<file path="src/rtl/instr_fetch.sv">
// Instruction fetch stage: word-addressed PC, branch/jump redirect, IF/ID register.
// Optional bounds check against DEPTH is compiled in with `define FETCH_BOUNDS_EN.
module instr_fetch #(
  parameter int N     = 32,
  parameter int DEPTH = 32
) (
  input  logic         clk,
  input  logic         rst,
  input  logic         stall_i,
  input  logic         flush_i,
  input  logic         branch_taken_i,
  input  logic [15:0]  branch_offset_i,
  input  logic         jump_i,
  input  logic [25:0]  jump_index_i,
  output logic [N-1:0] rom_addr_o,
  input  logic [N-1:0] rom_instr_i,
  output logic [N-1:0] ifid_instr_o,
  output logic [N-1:0] ifid_pc_plus1_o,
  output logic         ifid_valid_o,
  output logic         fault_o
);

  typedef enum logic [1:0] {
    START = 2'd0,
    RUN   = 2'd1,
    HALT  = 2'd2
  } state_t;

  state_t       state_q, state_d;
  logic [N-1:0] pc_q, pc_d;
  logic [N-1:0] instr_q, instr_d;
  logic [N-1:0] pc1_q, pc1_d;
  logic         valid_q, valid_d;
  logic         fault_q, fault_d;

  logic [N-1:0] pc_inc;
  logic [N-1:0] br_tgt;
  logic [N-1:0] jmp_tgt;
  logic         oob;

  assign pc_inc  = pc_q + N'(1);
  assign br_tgt  = pc1_q + N'($signed(branch_offset_i));
  assign jmp_tgt = N'({pc1_q[N-1:N-4], jump_index_i, 2'b00});

`ifdef FETCH_BOUNDS_EN
  assign oob = (pc_q >= N'(DEPTH));
`else
  assign oob = 1'b0;
`endif

  // Next-state, next-PC and IF/ID load selection.
  always_comb begin
    state_d = state_q;
    pc_d    = pc_q;
    instr_d = instr_q;
    pc1_d   = pc1_q;
    valid_d = valid_q;
    fault_d = fault_q;
    unique case (state_q)
      START: begin
        state_d = RUN;
        pc_d    = '0;
        instr_d = '0;
        valid_d = 1'b0;
      end
      RUN: begin
        if (oob) begin
          state_d = HALT;
          fault_d = 1'b1;
          instr_d = '0;
          valid_d = 1'b0;
        end else if (branch_taken_i) begin
          pc_d    = br_tgt;
          instr_d = '0;
          valid_d = 1'b0;
        end else if (jump_i) begin
          pc_d    = jmp_tgt;
          instr_d = '0;
          valid_d = 1'b0;
        end else begin
          if (!stall_i) begin
            pc_d = pc_inc;
          end
          if (flush_i) begin
            instr_d = '0;
            valid_d = 1'b0;
          end else if (!stall_i) begin
            instr_d = rom_instr_i;
            pc1_d   = pc_inc;
            valid_d = 1'b1;
          end
        end
      end
      HALT: begin
        instr_d = '0;
        valid_d = 1'b0;
      end
      default: begin
        state_d = START;
      end
    endcase
  end

  // State and pipeline registers with asynchronous reset.
  always_ff @(posedge clk or posedge rst) begin
    if (rst) begin
      state_q <= START;
      pc_q    <= '0;
      instr_q <= '0;
      pc1_q   <= '0;
      valid_q <= 1'b0;
      fault_q <= 1'b0;
    end else begin
      state_q <= state_d;
      pc_q    <= pc_d;
      instr_q <= instr_d;
      pc1_q   <= pc1_d;
      valid_q <= valid_d;
      fault_q <= fault_d;
    end
  end

  assign rom_addr_o      = pc_q;
  assign ifid_instr_o    = instr_q;
  assign ifid_pc_plus1_o = pc1_q;
  assign ifid_valid_o    = valid_q;
  assign fault_o         = fault_q;

endmodule

</file>
<file path="config.mk">
export PLATFORM = ihp-sg13g2
export DESIGN_NAME = instr_fetch
export DESIGN_NICKNAME = d
export VERILOG_FILES = /design/src/rtl/instr_fetch.sv
export SDC_FILE = /design/constraint.sdc
export NUM_CORES = 1
export LEC_CHECK = 0
export BUFFER_PORTS_ARGS = -buffer_cell sg13g2_buf_4
export CAP_MARGIN = 15
export CORE_AREA = 18 18 231 234
export DETAILED_ROUTE_END_ITERATION = 8
export DIE_AREA = 0 0 249 252
export PLACE_DENSITY = 0.56
export SYNTH_ARGS = -nofsm -noshare
export SYNTH_HDL_FRONTEND = slang
export SYNTH_SLANG_ARGS = --single-unit
</file>
<file path="constraint.sdc">
create_clock -name clk -period 2.1 [get_ports clk]
set_input_delay 0.315 -clock clk [delete_from_list [all_inputs] [get_ports clk]]
set_output_delay 0.315 -clock clk [all_outputs]
set_load 0.01 [all_outputs]
</file>
# Yosys cells after proc, flatten, opt, wreduce, memory -nomap -nowiden
# Index checks and enable logic that the tools add are counted.
# W data, S select, Z words.
[totals] reg_bits=99 latch_bits=0 ram_bits=0 romBits=0 output_inout_bits=98 mem_count=0
[classes] add_sub_neg=2 mul=0 div=0 order_cmp=0 n_eq_ne=4 shifts=0 mux=15 bitwise_logic=4 reduce_logical=8
[ops] cell="$mux W32" count=7
[ops] cell="$pmux W32 S2" count=2
[ops] cell="$add A32 B1 Y32 const B" count=1
[ops] cell="$add A32 B32 Y32" count=1
[ops] cell="$ne A5 B5 Y1 const B" count=1
[ops] cell="$reduce_and A5 Y1" count=1
[ops] cell="$mux W1" count=4
[ops] cell="$ne A4 B4 Y1 const B" count=1
[ops] cell="$not A1 Y1" count=4
[ops] cell="$pmux W2 S2" count=1
[ops] cell="$reduce_and A2 Y1" count=2
[ops] cell="$reduce_bool A2 Y1" count=2
[ops] cell="$reduce_or A2 Y1" count=2
[ops] cell="$eq A2 B1 Y1 const B" count=1
[ops] cell="$eq A2 B2 Y1 const B" count=1
[ops] cell="$logic_not A2 Y1" count=1
[ops] cell="$pmux W1 S2" count=1

# Longest topological paths before layout
# Gate-level depths: netlist of run 1.
[logic_depth] ltp_word=5 ltp_mapped=12 depth_no_buf=8

# Worst setup path after synthesis of run 1
# Ideal clock, no wire load.
[synth_path] kind="input-to-reg" startpoint="in branch_offset_i[5]" endpoint="reg pc_q[22], in the netlist rom_addr_o[22]" t_arrival_ns=1.529 slack_ns=0.444 stages=10 cell_sequence="buf_2 > a21o_1 > a221oi_1 > or2_1 > nand3_1 > buf_2 > a221oi_1 > mux2_1 > a221oi_1 > nand3b_1"
[synth_between] elab_chain_cells=3
[synth_lines] item="from (decl)" line_no="12" text="input logic [15:0] branch_offset_i,"
[synth_lines] item="$add A32 B32 Y32" line_no="42" text="assign br_tgt = pc1_q + N'($signed(branch_offset_i));"
[synth_lines] item="$mux W32" line_no="72" text="end else if (branch_taken_i) begin"
[synth_lines] item="$pmux W32 S2" line_no="59" text="unique case (state_q)"
[synth_lines] item="to (signal assigned)" line_no="115" text="pc_q <= pc_d;"
[synth_lines] item="to (decl)" line_no="30" text="logic [N-1:0] pc_q, pc_d;"
# No other way between the ends.
# A chain may end at the register's enable or synchronous reset.

# Final worst setup path of run 1
[layout_path] startpoint="reg pc1_q[1], in the netlist ifid_pc_plus1_o[1]" endpoint="reg pc_q[31], in the netlist rom_addr_o[31]"
[layout_between] elab_chain_cells=3
[layout_lines] item="from (decl)" line_no="32" text="logic [N-1:0] pc1_q, pc1_d;"
[layout_lines] item="from (signal assigned)" line_no="117" text="pc1_q <= pc1_d;"
[layout_lines] item="$add A32 B32 Y32" line_no="42"
[layout_lines] item="$mux W32" line_no="72"
[layout_lines] item="$pmux W32 S2" line_no="59"
# No other way between the ends.

==> results.sh, run 1 <==
export IMPL_fin_crit_ns=1.85
export IMPL_hold_buffers=0
export IMPL_synth_area_mm2=0.0125
export IMPL_cp_start_kind="register"
export IMPL_fp_dieW_um=249
export IMPL_antenna_found_initial=0
export IMPL_setup_viol=0
export IMPL_gp_congestion=0.493
export IMPL_vias=6994
export IMPL_slew_headroom_pct=83.5
export IMPL_hpwl_mm=29.9
export IMPL_tightestPinTransition_ns=0.414
export IMPL_fp_row_count=56
export IMPL_syn_inst=901
export IMPL_insertion_delay_ns=0.31
export IMPL_max_vdd_ir_drop_mv=5.76
export IMPL_critical_path_max_fanout=8
export IMPL_grt_pass1_wl_mm=54.3
export IMPL_synth_top_cell_area_share_pct=38.3
export IMPL_yosysWarnings=1
export IMPL_clockBufferDepth=2
export IMPL_ant_nets=0
export IMPL_power_density_mw_per_mm2=406
export IMPL_drv_cap=0
export IMPL_avgSynthCellArea_um2=13.9
export IMPL_core_area_mm2=0.0450
export IMPL_antenna_cells=0
export IMPL_portBuffers=176
export IMPL_fanout_violations=1
export IMPL_detail_route_first_pass_iterations=4
export IMPL_violations="fanout limit"
export IMPL_wl_per_cell_um=32.7
export IMPL_grt_max_degree=17
export IMPL_fin_setup_tns_ns=0
export IMPL_clk_pin_slew_ns=0.03
export IMPL_synth_cell_types=37
export IMPL_max_freq_ghz=0.539
export IMPL_syn_nets=981
export IMPL_start_util_pct=27.8
export IMPL_critPathRequiredTime_ns=2.28
export IMPL_cts_buffers=17
export IMPL_syn2layout_area_growth_pct=26.5
export IMPL_leakagePower_nw=1900
export IMPL_grt_use_total_pct=7.64
export IMPL_finalHoldViolations=0
export IMPL_die_h_um=252
export IMPL_wirelength_metal2_mm=18.6
export IMPL_totalWireLength_mm=36.4
export IMPL_final_setup_skew_ns=0.0127
export IMPL_placed_cells=1081
export IMPL_finalNetCount=1180
export IMPL_status="finished with violations"
export IMPL_ys_seq_area_share_pct=38.3
export IMPL_dr_wl_metal4_mm=1.07
export IMPL_dieArea_mm2=0.0627
export IMPL_rsz0062_at_grt="false"
export IMPL_fin_crit_sh_pct=88.3
export IMPL_drtIter0Drc=343
export IMPL_grt_pass1_vias=7275
export IMPL_slew_viol_final=0
export IMPL_synthTopCellsByArea="dfrbpq_1 38%, nor2_1 5.4%, a22oi_1 5.0%"
export IMPL_overflow=0
export IMPL_synth_largest_area_cell="dfrbpq_1"
export IMPL_ys_ff_latch=98
export IMPL_hp_class="in -> reg"
export IMPL_metal3_wirelength_mm=16.7
export IMPL_final_util_pct=35.2
export IMPL_layout_drive_gt1_share_pct=19.1
export IMPL_fill_cells=3008
export IMPL_nWellTaps=0
export IMPL_arrival_ns=2.04
export IMPL_viasPerCell=6.29
export IMPL_path_class="reg -> reg"
export IMPL_cts_root_buf="buf_8"
export IMPL_cts_setup_buffers=0
export IMPL_cts_tree="built"
export IMPL_remaining_drc_errors=0
export IMPL_fin_cells=1112
export IMPL_io_pin_count=178
export IMPL_clock_sinks=98
export IMPL_end_kind="register"
export IMPL_post_cts_resized=0
export IMPL_h_tree_depth=4
==> synth_stat cells <==
cell type,instances
nor4_1,8
nor2_2,4
and3_1,12
o21ai_1,58
nor4_2,1
nand2b_1,15
nand2_1,64
and4_2,1
nand3_1,34
xnor2_1,39
tielo,1
nor2_1,94
a22oi_1,58
a21o_1,23
and2_1,20
xor2_1,29
nor3_2,3
or4_1,1
nand3b_1,12
dfrbpq_1,98
a221oi_1,18
nand4_1,23
nor3_1,29
or2_2,1
or2_1,9
or3_1,5
a21oi_2,1
buf_1,67
mux2_1,11
buf_2,16
inv_1,68
buf_4,3
tiehi,1
buf_8,4
nor2b_1,3
a21oi_1,59
and4_1,8
==> layout make-up <==
cell class	count	area, um2	share of cell area (%)
clock buffers	17	749	4.73
repair buffers	270	3260	20.6
tie cells	2	14.5	0.0916
flip-flops and latches	98	4800	30.3
inverters	68	372	2.35
multi-input cells	643	6570	41.5
clock inverters	14	76.2	0.481
==> placed cells by master (no fill, tap or decap), types with 3 or more instances in the layout <==
cell type    n
buf_4      178
dfrbpq_1    98
nor2_1      94
buf_1       87
inv_1       81
nand2_1     64
a21oi_1     59
o21ai_1     58
a22oi_1     58
xnor2_1     39
nand3_1     34
nor3_1      29
xor2_1      29
nand4_1     23
a21o_1      23
and2_1      20
a221oi_1    18
buf_16      16
nand2b_1    15
and3_1      12
nand3b_1    12
mux2_1      11
or2_1        9
and4_1       8
nor4_1       8
or3_1        5
buf_2        5
nor2_2       4
nor3_2       3
nor2b_1      3
==> where the power goes <==
group / switching [mW] / total [mW] / internal [mW]
registers: 0.269 / 3.12 / 2.85
logic: 0.806 / 1.54 / 0.737
clock network: 0.606 / 1.77 / 1.16
total: 1.68 / 6.44 / 4.75
==> stage by stage <==
step           setup slack (ns)  instance area [um2]  total power, mW  hold WS, ns
2_1_floorplan             0.444                12500             4.01        0.301
3_3_place_gp              0.169                15000             4.69        0.289
3_5_place_dp              0.152                15000             4.70        0.294
4_1_cts                   0.253                15800             6.49        0.128
5_1_grt                  0.0717                15800             6.75        0.124
6_report                  0.246                15800             6.44        0.149
==> flip-flops by register name, indices dropped and copies added (netlist names) <==
register / flops
ifid_pc_plus1_o: 32
rom_addr_o: 32
state_q: 1
ifid_valid_o: 1
ifid_instr_o: 32
==> worst max-delay path, cell delays in order, from the launching register on <==
cell and delay, ns:
dfrbpq_1 0.25, a22oi_1 0.12, nor4_2 0.23, o21ai_1 0.15, nand3_1 0.15, a21o_1 0.25
buf_2 0.17, nand4_1 0.15, and4_1 0.14, or3_1 0.13
==> final timing paths <==
check | cells after the start | to | slack (ns) | from
worst max-delay path | 9 | rom_addr_o[31]$_DFFE_PP0P_ | 0.25 | ifid_pc_plus1_o[1]$_DFFE_PP0P_
worst min register to register | 2 | ifid_instr_o[6]$_DFFE_PP0P_ | 0.30 | ifid_instr_o[6]$_DFFE_PP0P_
worst max register to register | 9 | rom_addr_o[31]$_DFFE_PP0P_ | 0.25 | ifid_pc_plus1_o[1]$_DFFE_PP0P_
min in group asynchronous | 2 | rom_addr_o[0]$_DFFE_PP0P_ | 0.30 | rst
worst min-delay path | 2 | ifid_valid_o$_DFFE_PP0P_ | 0.15 | flush_i
max in group asynchronous | 4 | ifid_instr_o[25]$_DFFE_PP0P_ | 1.24 | rst
==> routing by layer <==
layer | track usage [%] | share of wire (%) | vias to the layer above
Metal5 | 0 | 0.036 | -
Metal4 | 0.245 | 2.9 | 2
Metal3 | 12.5 | 46 | 128
Metal2 | 18.3 | 51 | 3292
Metal1 | - | - | 3572
==> cell families (layout without fill, tap and decap cells) <==
group / count (synthesis) / in the layout / synth area share, %
and+or+nand+nor: 347 / 347 / 24.9
other: 2 / 2 / 0.116
DFF: 98 / 98 / 38.3
xor gates and xnor gates: 68 / 68 / 7.88
muxes: 11 / 11 / 1.59
AOI/OAI and AO/OA: 217 / 217 / 18.0
buffers and inverters: 158 / 369 / 9.10
Note: power is estimated with default switching activity, not from simulation.
==> run 2: changes to the inputs <==
Settings changed: REMOVE_ABC_BUFFERS from default to 1.
==> results.sh, run 2 (same netlist as run 1, synthesis figures left out) <==
export IMPL_status="finished with violations"
export IMPL_violations="fanout limit"
export IMPL_hold_depth=2
export IMPL_fin_crit_sh_pct=89.8
export IMPL_dieArea_mm2=0.0627
export IMPL_grt_pass1_vias=7212
export IMPL_crit_buf_inv=1
export IMPL_grt_use_total_pct=7.65
export IMPL_setup_viol=0
export IMPL_drtIter0Drc=449
export IMPL_fanout_violations=1
export IMPL_fin_crit_ns=1.89
export IMPL_final_util_pct=35.4
export IMPL_cp_start_kind="register"
export IMPL_place_ws_ns=0.143
export IMPL_cts_buffers=17
export IMPL_layout_drive_gt1_share_pct=19.1
export IMPL_antenna_cells=0
export IMPL_antenna_found_initial=0
export IMPL_slew_viol_final=0
export IMPL_slowest_stage="a21oi_1"
export IMPL_max_vdd_ir_drop_mv=7.41
export IMPL_fp_row_count=56
export IMPL_insertion_delay_ns=0.30
export IMPL_cts_root_buf="buf_8"
export IMPL_core_area_mm2=0.0450
export IMPL_critPathRequiredTime_ns=2.28
export IMPL_holdWs_ns=0.161
export IMPL_end_kind="register"
export IMPL_post_cts_resized=0
export IMPL_slew_headroom_pct=83.8
export IMPL_drv_cap=0
export IMPL_cp_depth=9
export IMPL_totalWireLength_mm=36.4
export IMPL_nWellTaps=0
export IMPL_final_common_cell="buf_4"
export IMPL_max_stage_delay_ns=0.26
export IMPL_io_pin_count=178
export IMPL_finalHoldViolations=0
export IMPL_rsz0062_at_grt="false"
export IMPL_ant_nets=0
export IMPL_gp_congestion=0.517
export IMPL_vias=7014
export IMPL_grt_max_degree=17
export IMPL_clockBufferDepth=2
export IMPL_h_tree_depth=4
export IMPL_power_density_mw_per_mm2=406
export IMPL_critical_path_max_fanout=8
export IMPL_start_util_pct=27.8
export IMPL_final_setup_skew_ns=0.00431
export IMPL_tightestPinTransition_ns=0.407
export IMPL_path_class="reg -> reg"
export IMPL_hp_class="in -> reg"
export IMPL_remaining_drc_errors=0
export IMPL_clk_pin_slew_ns=0.03
export IMPL_placed_area_mm2=0.0151
export IMPL_cts_setup_buffers=0
export IMPL_critical_path_cell_chain="nand2_1, a21oi_1, nand4_1, a21oi_1, a21o_1, buf_8, nand4_1, and4_1, or3_1"
export IMPL_finalInstanceArea_mm2=0.0159
export IMPL_cts_tree="built"
export IMPL_die_h_um=252
export IMPL_wl_per_cell_um=32.6
export IMPL_fp_dieW_um=249
export IMPL_setup_slack_ns=0.215
export IMPL_detail_route_first_pass_iterations=4
export IMPL_portBuffers=176
export IMPL_mostFrequentLayoutCells="178 x buf_4, 98 x dfrbpq_1, 94 x nor2_1"
export IMPL_leakagePower_nw=1900
export IMPL_overflow=0
export IMPL_cp_top_family="simple AND/OR/NAND/NOR gates"
export IMPL_max_freq_ghz=0.530
export IMPL_viasPerCell=6.27
export IMPL_hold_buffers=0
export IMPL_clock_sinks=98
export IMPL_finalNetCount=1186
export IMPL_syn2layout_area_growth_pct=27.1
export IMPL_hpwl_mm=29.9
export IMPL_reg2reg_depth=9
export IMPL_grt_pass1_wl_mm=54.4
export IMPL_arrival_ns=2.07
==> run 2: changes by cell type in the layout (fill, tap and decap cells not counted) <==
cell,before,now
buf_1,87,91
buf_8,1,3
inv_1,81,82
inv_2,1,0
==> run 2: final timing paths <==
path,start,endpoint,slack (ns)
worst max register to register,ifid_pc_plus1_o[14]$_DFFE_PP0P_,rom_addr_o[31]$_DFFE_PP0P_,0.21
worst max-delay path,ifid_pc_plus1_o[14]$_DFFE_PP0P_,rom_addr_o[31]$_DFFE_PP0P_,0.21
min in group asynchronous,rst,ifid_instr_o[9]$_DFFE_PP0P_,0.51
worst min-delay path,flush_i,ifid_valid_o$_DFFE_PP0P_,0.16
max in group asynchronous,rst,rom_addr_o[25]$_DFFE_PP0P_,1.09
worst min register to register,ifid_instr_o[14]$_DFFE_PP0P_,ifid_instr_o[14]$_DFFE_PP0P_,0.30
==> run 2: routing by layer <==
| metal | track usage, % | wire [um] | vias up | share of wire, % |
|---|---|---|---|---|
| Metal5 | 0 | 6 | - | 0.016 |
| Metal1 | - | - | 3589 | - |
| Metal4 | 0.0272 | 1030 | 2 | 2.8 |
| Metal3 | 12.7 | 16800 | 174 | 46 |
| Metal2 | 18.4 | 18600 | 3249 | 51 |
==> run 2: metrics by stage <==
step	TNS, ns	cells	power, mW
2_1_floorplan	-123.14	811	3.89
3_3_place_gp	0	1087	4.71
3_5_place_dp	0	1087	4.71
4_1_cts	0	1118	6.51
5_1_grt	0	1118	6.78
6_report	0	1118	6.46
==> run 2: power by group <==
| part | internal, mW | switching, mW |
|---|---|---|
| Sequential | 2.85 | 0.259 |
| Combinational | 0.748 | 0.820 |
| Clock | 1.16 | 0.616 |
==> run 2: area by class of cell <==
type | instances | area, um2
timing repair buffer | 276 | 3340
inverter | 68 | 370
tie | 2 | 14.5
sequential | 98 | 4800
clock inverter | 14 | 76.2
multi-input combinational | 643 | 6570
clock buffer | 17 | 749
fill | 2994 | 29100
==> run 3: changes to the inputs <==
Settings changed: ABC_AREA from default to 1, CELL_PAD_IN_SITES_DETAIL_PLACEMENT from default to 1, CELL_PAD_IN_SITES_GLOBAL_PLACEMENT from default to 2, CORE_AREA 18 18 231 234 to 18 18 217 220, DIE_AREA 0 0 249 252 to 0 0 235 238, PLACE_DENSITY 0.56 to 0.81.
==> results.sh, run 3 <==
export IMPL_fin_crit_sh_pct=142
export IMPL_insertion_delay_ns=0.30
export IMPL_core_area_mm2=0.0398
export IMPL_viasPerCell=5.17
export IMPL_metal3_wirelength_mm=15.5
export IMPL_finalNetCount=1347
export IMPL_slowest_stage="dfrbpq_2"
export IMPL_remaining_drc_errors=0
export IMPL_drtIter0Drc=328
export IMPL_grt_max_degree=17
export IMPL_cp_common_cell="nand2_2"
export IMPL_die_h_um=238
export IMPL_cts_buffers=17
export IMPL_avgSynthCellArea_um2=13.6
export IMPL_synthFlopType="dfrbpq_1"
export IMPL_h_tree_depth=4
export IMPL_final_common_cell="buf_1"
export IMPL_portBuffers=176
export IMPL_totalWireLength_mm=34.0
export IMPL_slew_viol_final=0
export IMPL_syn2layout_area_growth_pct=51.9
export IMPL_start_util_pct=27.4
export IMPL_antenna_cells=0
export IMPL_overflow=0
export IMPL_setup_viol=34
export IMPL_tightestPinTransition_ns=0.287
export IMPL_synth_largest_area_cell="dfrbpq_1"
export IMPL_nWellTaps=0
export IMPL_hold_buffers=0
export IMPL_hp_class="in -> reg"
export IMPL_syn_inst=799
export IMPL_place_ws_ns=-0.796
export IMPL_dr_wl_metal4_um=817
export IMPL_clock_sinks=98
export IMPL_max_stage_delay_ns=0.18
export IMPL_yosysMostFrequentCell="nand2_1"
export IMPL_crit_buf_inv=2
export IMPL_arrival_ns=3.17
export IMPL_wl_per_cell_um=26.6
export IMPL_holdWs_ns=0.186
export IMPL_yosysWarnings=1
export IMPL_ant_nets=0
export IMPL_synthTopCellsByArea="dfrbpq_1 44%, nand2_1 12%, o21ai_1 9.6%"
export IMPL_max_freq_ghz=0.335
export IMPL_gp_congestion=0.559
export IMPL_fanout_violations=1
export IMPL_ys_ff_latch=98
export IMPL_finalHoldViolations=0
export IMPL_mostFrequentLayoutCells="273 x buf_1, 177 x buf_4, 158 x nand2_1"
export IMPL_fin_crit_ns=2.98
export IMPL_synth_top_cell_area_share_pct=44.1
export IMPL_vias=6613
export IMPL_max_vdd_ir_drop_mv=9.55
export IMPL_clockBufferDepth=2
export IMPL_maxUsedRoutingLayer="Metal4"
export IMPL_fp_dieW_um=235
export IMPL_leakagePower_nw=1430
export IMPL_cts_tree="built"
export IMPL_clk_pin_slew_ns=0.03
export IMPL_antenna_found_initial=0
export IMPL_dieArea_mm2=0.0559
export IMPL_slew_headroom_pct=88.6
export IMPL_grt_pass1_vias=7389
export IMPL_grt_use_total_pct=8.26
export IMPL_detail_route_first_pass_iterations=4
export IMPL_final_setup_skew_ns=0.00452
export IMPL_io_pin_count=178
export IMPL_layout_drive_gt1_share_pct=23.1
export IMPL_status="finished with violations"
export IMPL_rsz0062_at_grt="true"
export IMPL_path_class="reg -> reg"
export IMPL_cts_root_buf="buf_8"
export IMPL_fp_row_count=53
export IMPL_setup_slack_ns=-0.883
export IMPL_grt_pass1_wl_mm=52.5
export IMPL_violations="fanout limit, setup timing"
export IMPL_cp_top_family="simple AND/OR/NAND/NOR gates"
export IMPL_synthTopCellsByCount="181 x nand2_1, 115 x o21ai_1, 114 x inv_1"
export IMPL_fin_setup_tns_ns=-18.07
export IMPL_power_density_mw_per_mm2=400
export IMPL_ys_seq_area_share_pct=44.1
export IMPL_cp_start_kind="register"
export IMPL_critPathRequiredTime_ns=2.29
export IMPL_critical_path_max_fanout=2
export IMPL_wirelength_metal2_mm=17.7
export IMPL_synth_cell_types=30
export IMPL_drv_cap=0
export IMPL_synth_area_mm2=0.0109
export IMPL_hpwl_mm=25.3
export IMPL_end_kind="register"
run 3: changes by cell type in the layout (fill, tap and decap cells not counted), sizes merged, moves of 12 or more:
cell    delta
a21o      -21
a21oi     -29
a221oi    -17
a22oi     -46
and2      -13
and3      -12
buf      +204
inv       +48
nand2    +134
nand4     -16
nor2      -54
nor3      -29
o21ai     +57
run 3: kinds of logic (layout without fill, tap and decap cells):
| logic type | after synthesis | in the layout | share of synthesized area (%) |
|---|---|---|---|
| AND/OR/NAND/NOR | 322 | 322 | 24.1 |
| AO/OA/AOI/OAI | 161 | 161 | 13.7 |
| buffers and inverters | 147 | 627 | 8.30 |
| flip-flops | 98 | 98 | 44.1 |
| XOR/XNOR | 54 | 54 | 7.20 |
| multiplexers | 15 | 15 | 2.50 |
| other | 2 | 2 | 0.133 |
run 3: path summary, 6_finish.rpt:
path	depth (start not counted)	slack, ns	from	endpoint
setup / recovery	36	-0.88	rom_addr_o[2]$_DFFE_PP0P_	rom_addr_o[31]$_DFFE_PP0P_
hold / removal	3	0.19	rom_instr_i[19]	ifid_instr_o[19]$_DFFE_PP0P_
setup reg to reg	36	-0.88	rom_addr_o[2]$_DFFE_PP0P_	rom_addr_o[31]$_DFFE_PP0P_
hold reg to reg	2	0.29	ifid_instr_o[23]$_DFFE_PP0P_	ifid_instr_o[23]$_DFFE_PP0P_
max in group asynchronous	5	1.19	rst	ifid_instr_o[11]$_DFFE_PP0P_
min in group asynchronous	2	0.42	rst	ifid_instr_o[27]$_DFFE_PP0P_
run 3: area by class of cell:
cell class,count,area [um2]
fillers,2973,23300
multi-input cells,552,5310
clock inverters,14,76.2
flip-flops and latches,98,4810
clock buffers,17,749
tie cells,2,14.5
inverters,116,639
repair buffers,480,4950
run 3: power by group:
| part | internal [mW] | total, mW | switching, mW |
|---|---|---|---|
| registers | 2.86 | 3.03 | 0.173 |
| clock network | 1.16 | 1.79 | 0.625 |
| logic | 0.909 | 1.79 | 0.886 |
run 3: repair_timing:
item                                   4_1_cts  5_1_grt
setup endpoints to repair                   27       41
endpoints found under the hold margin        0        0
resized for setup                           24       46
setup buffers                              175      135
pin swaps                                   22       33
run 3: worst min-delay path, cell delays in order:
cell	delay, ns
buf_4	0.06
inv_1	0.03
o21ai_1	0.05
run 3: metal layers:
layer   vias up  track usage (%)
Metal1     3570                -
Metal2     2972             19.8
Metal3       71             13.2
Metal4        0            0.626
Metal5        -                0
run 3: stage by stage:
| step | power (mW) | area (um2) | instances | util [%] |
|---|---|---|---|---|
| 2_1_floorplan | 3.77 | 10600 | 768 | - |
| 3_3_place_gp | 4.51 | 14400 | 1100 | 36.1 |
| 3_5_place_dp | 4.54 | 14400 | 1100 | 36.1 |
| 4_1_cts | 6.55 | 16600 | 1306 | 41.6 |
| 5_1_grt | 6.96 | 16500 | 1279 | 41.6 |
| 6_report | 6.61 | 16500 | 1279 | 41.6 |
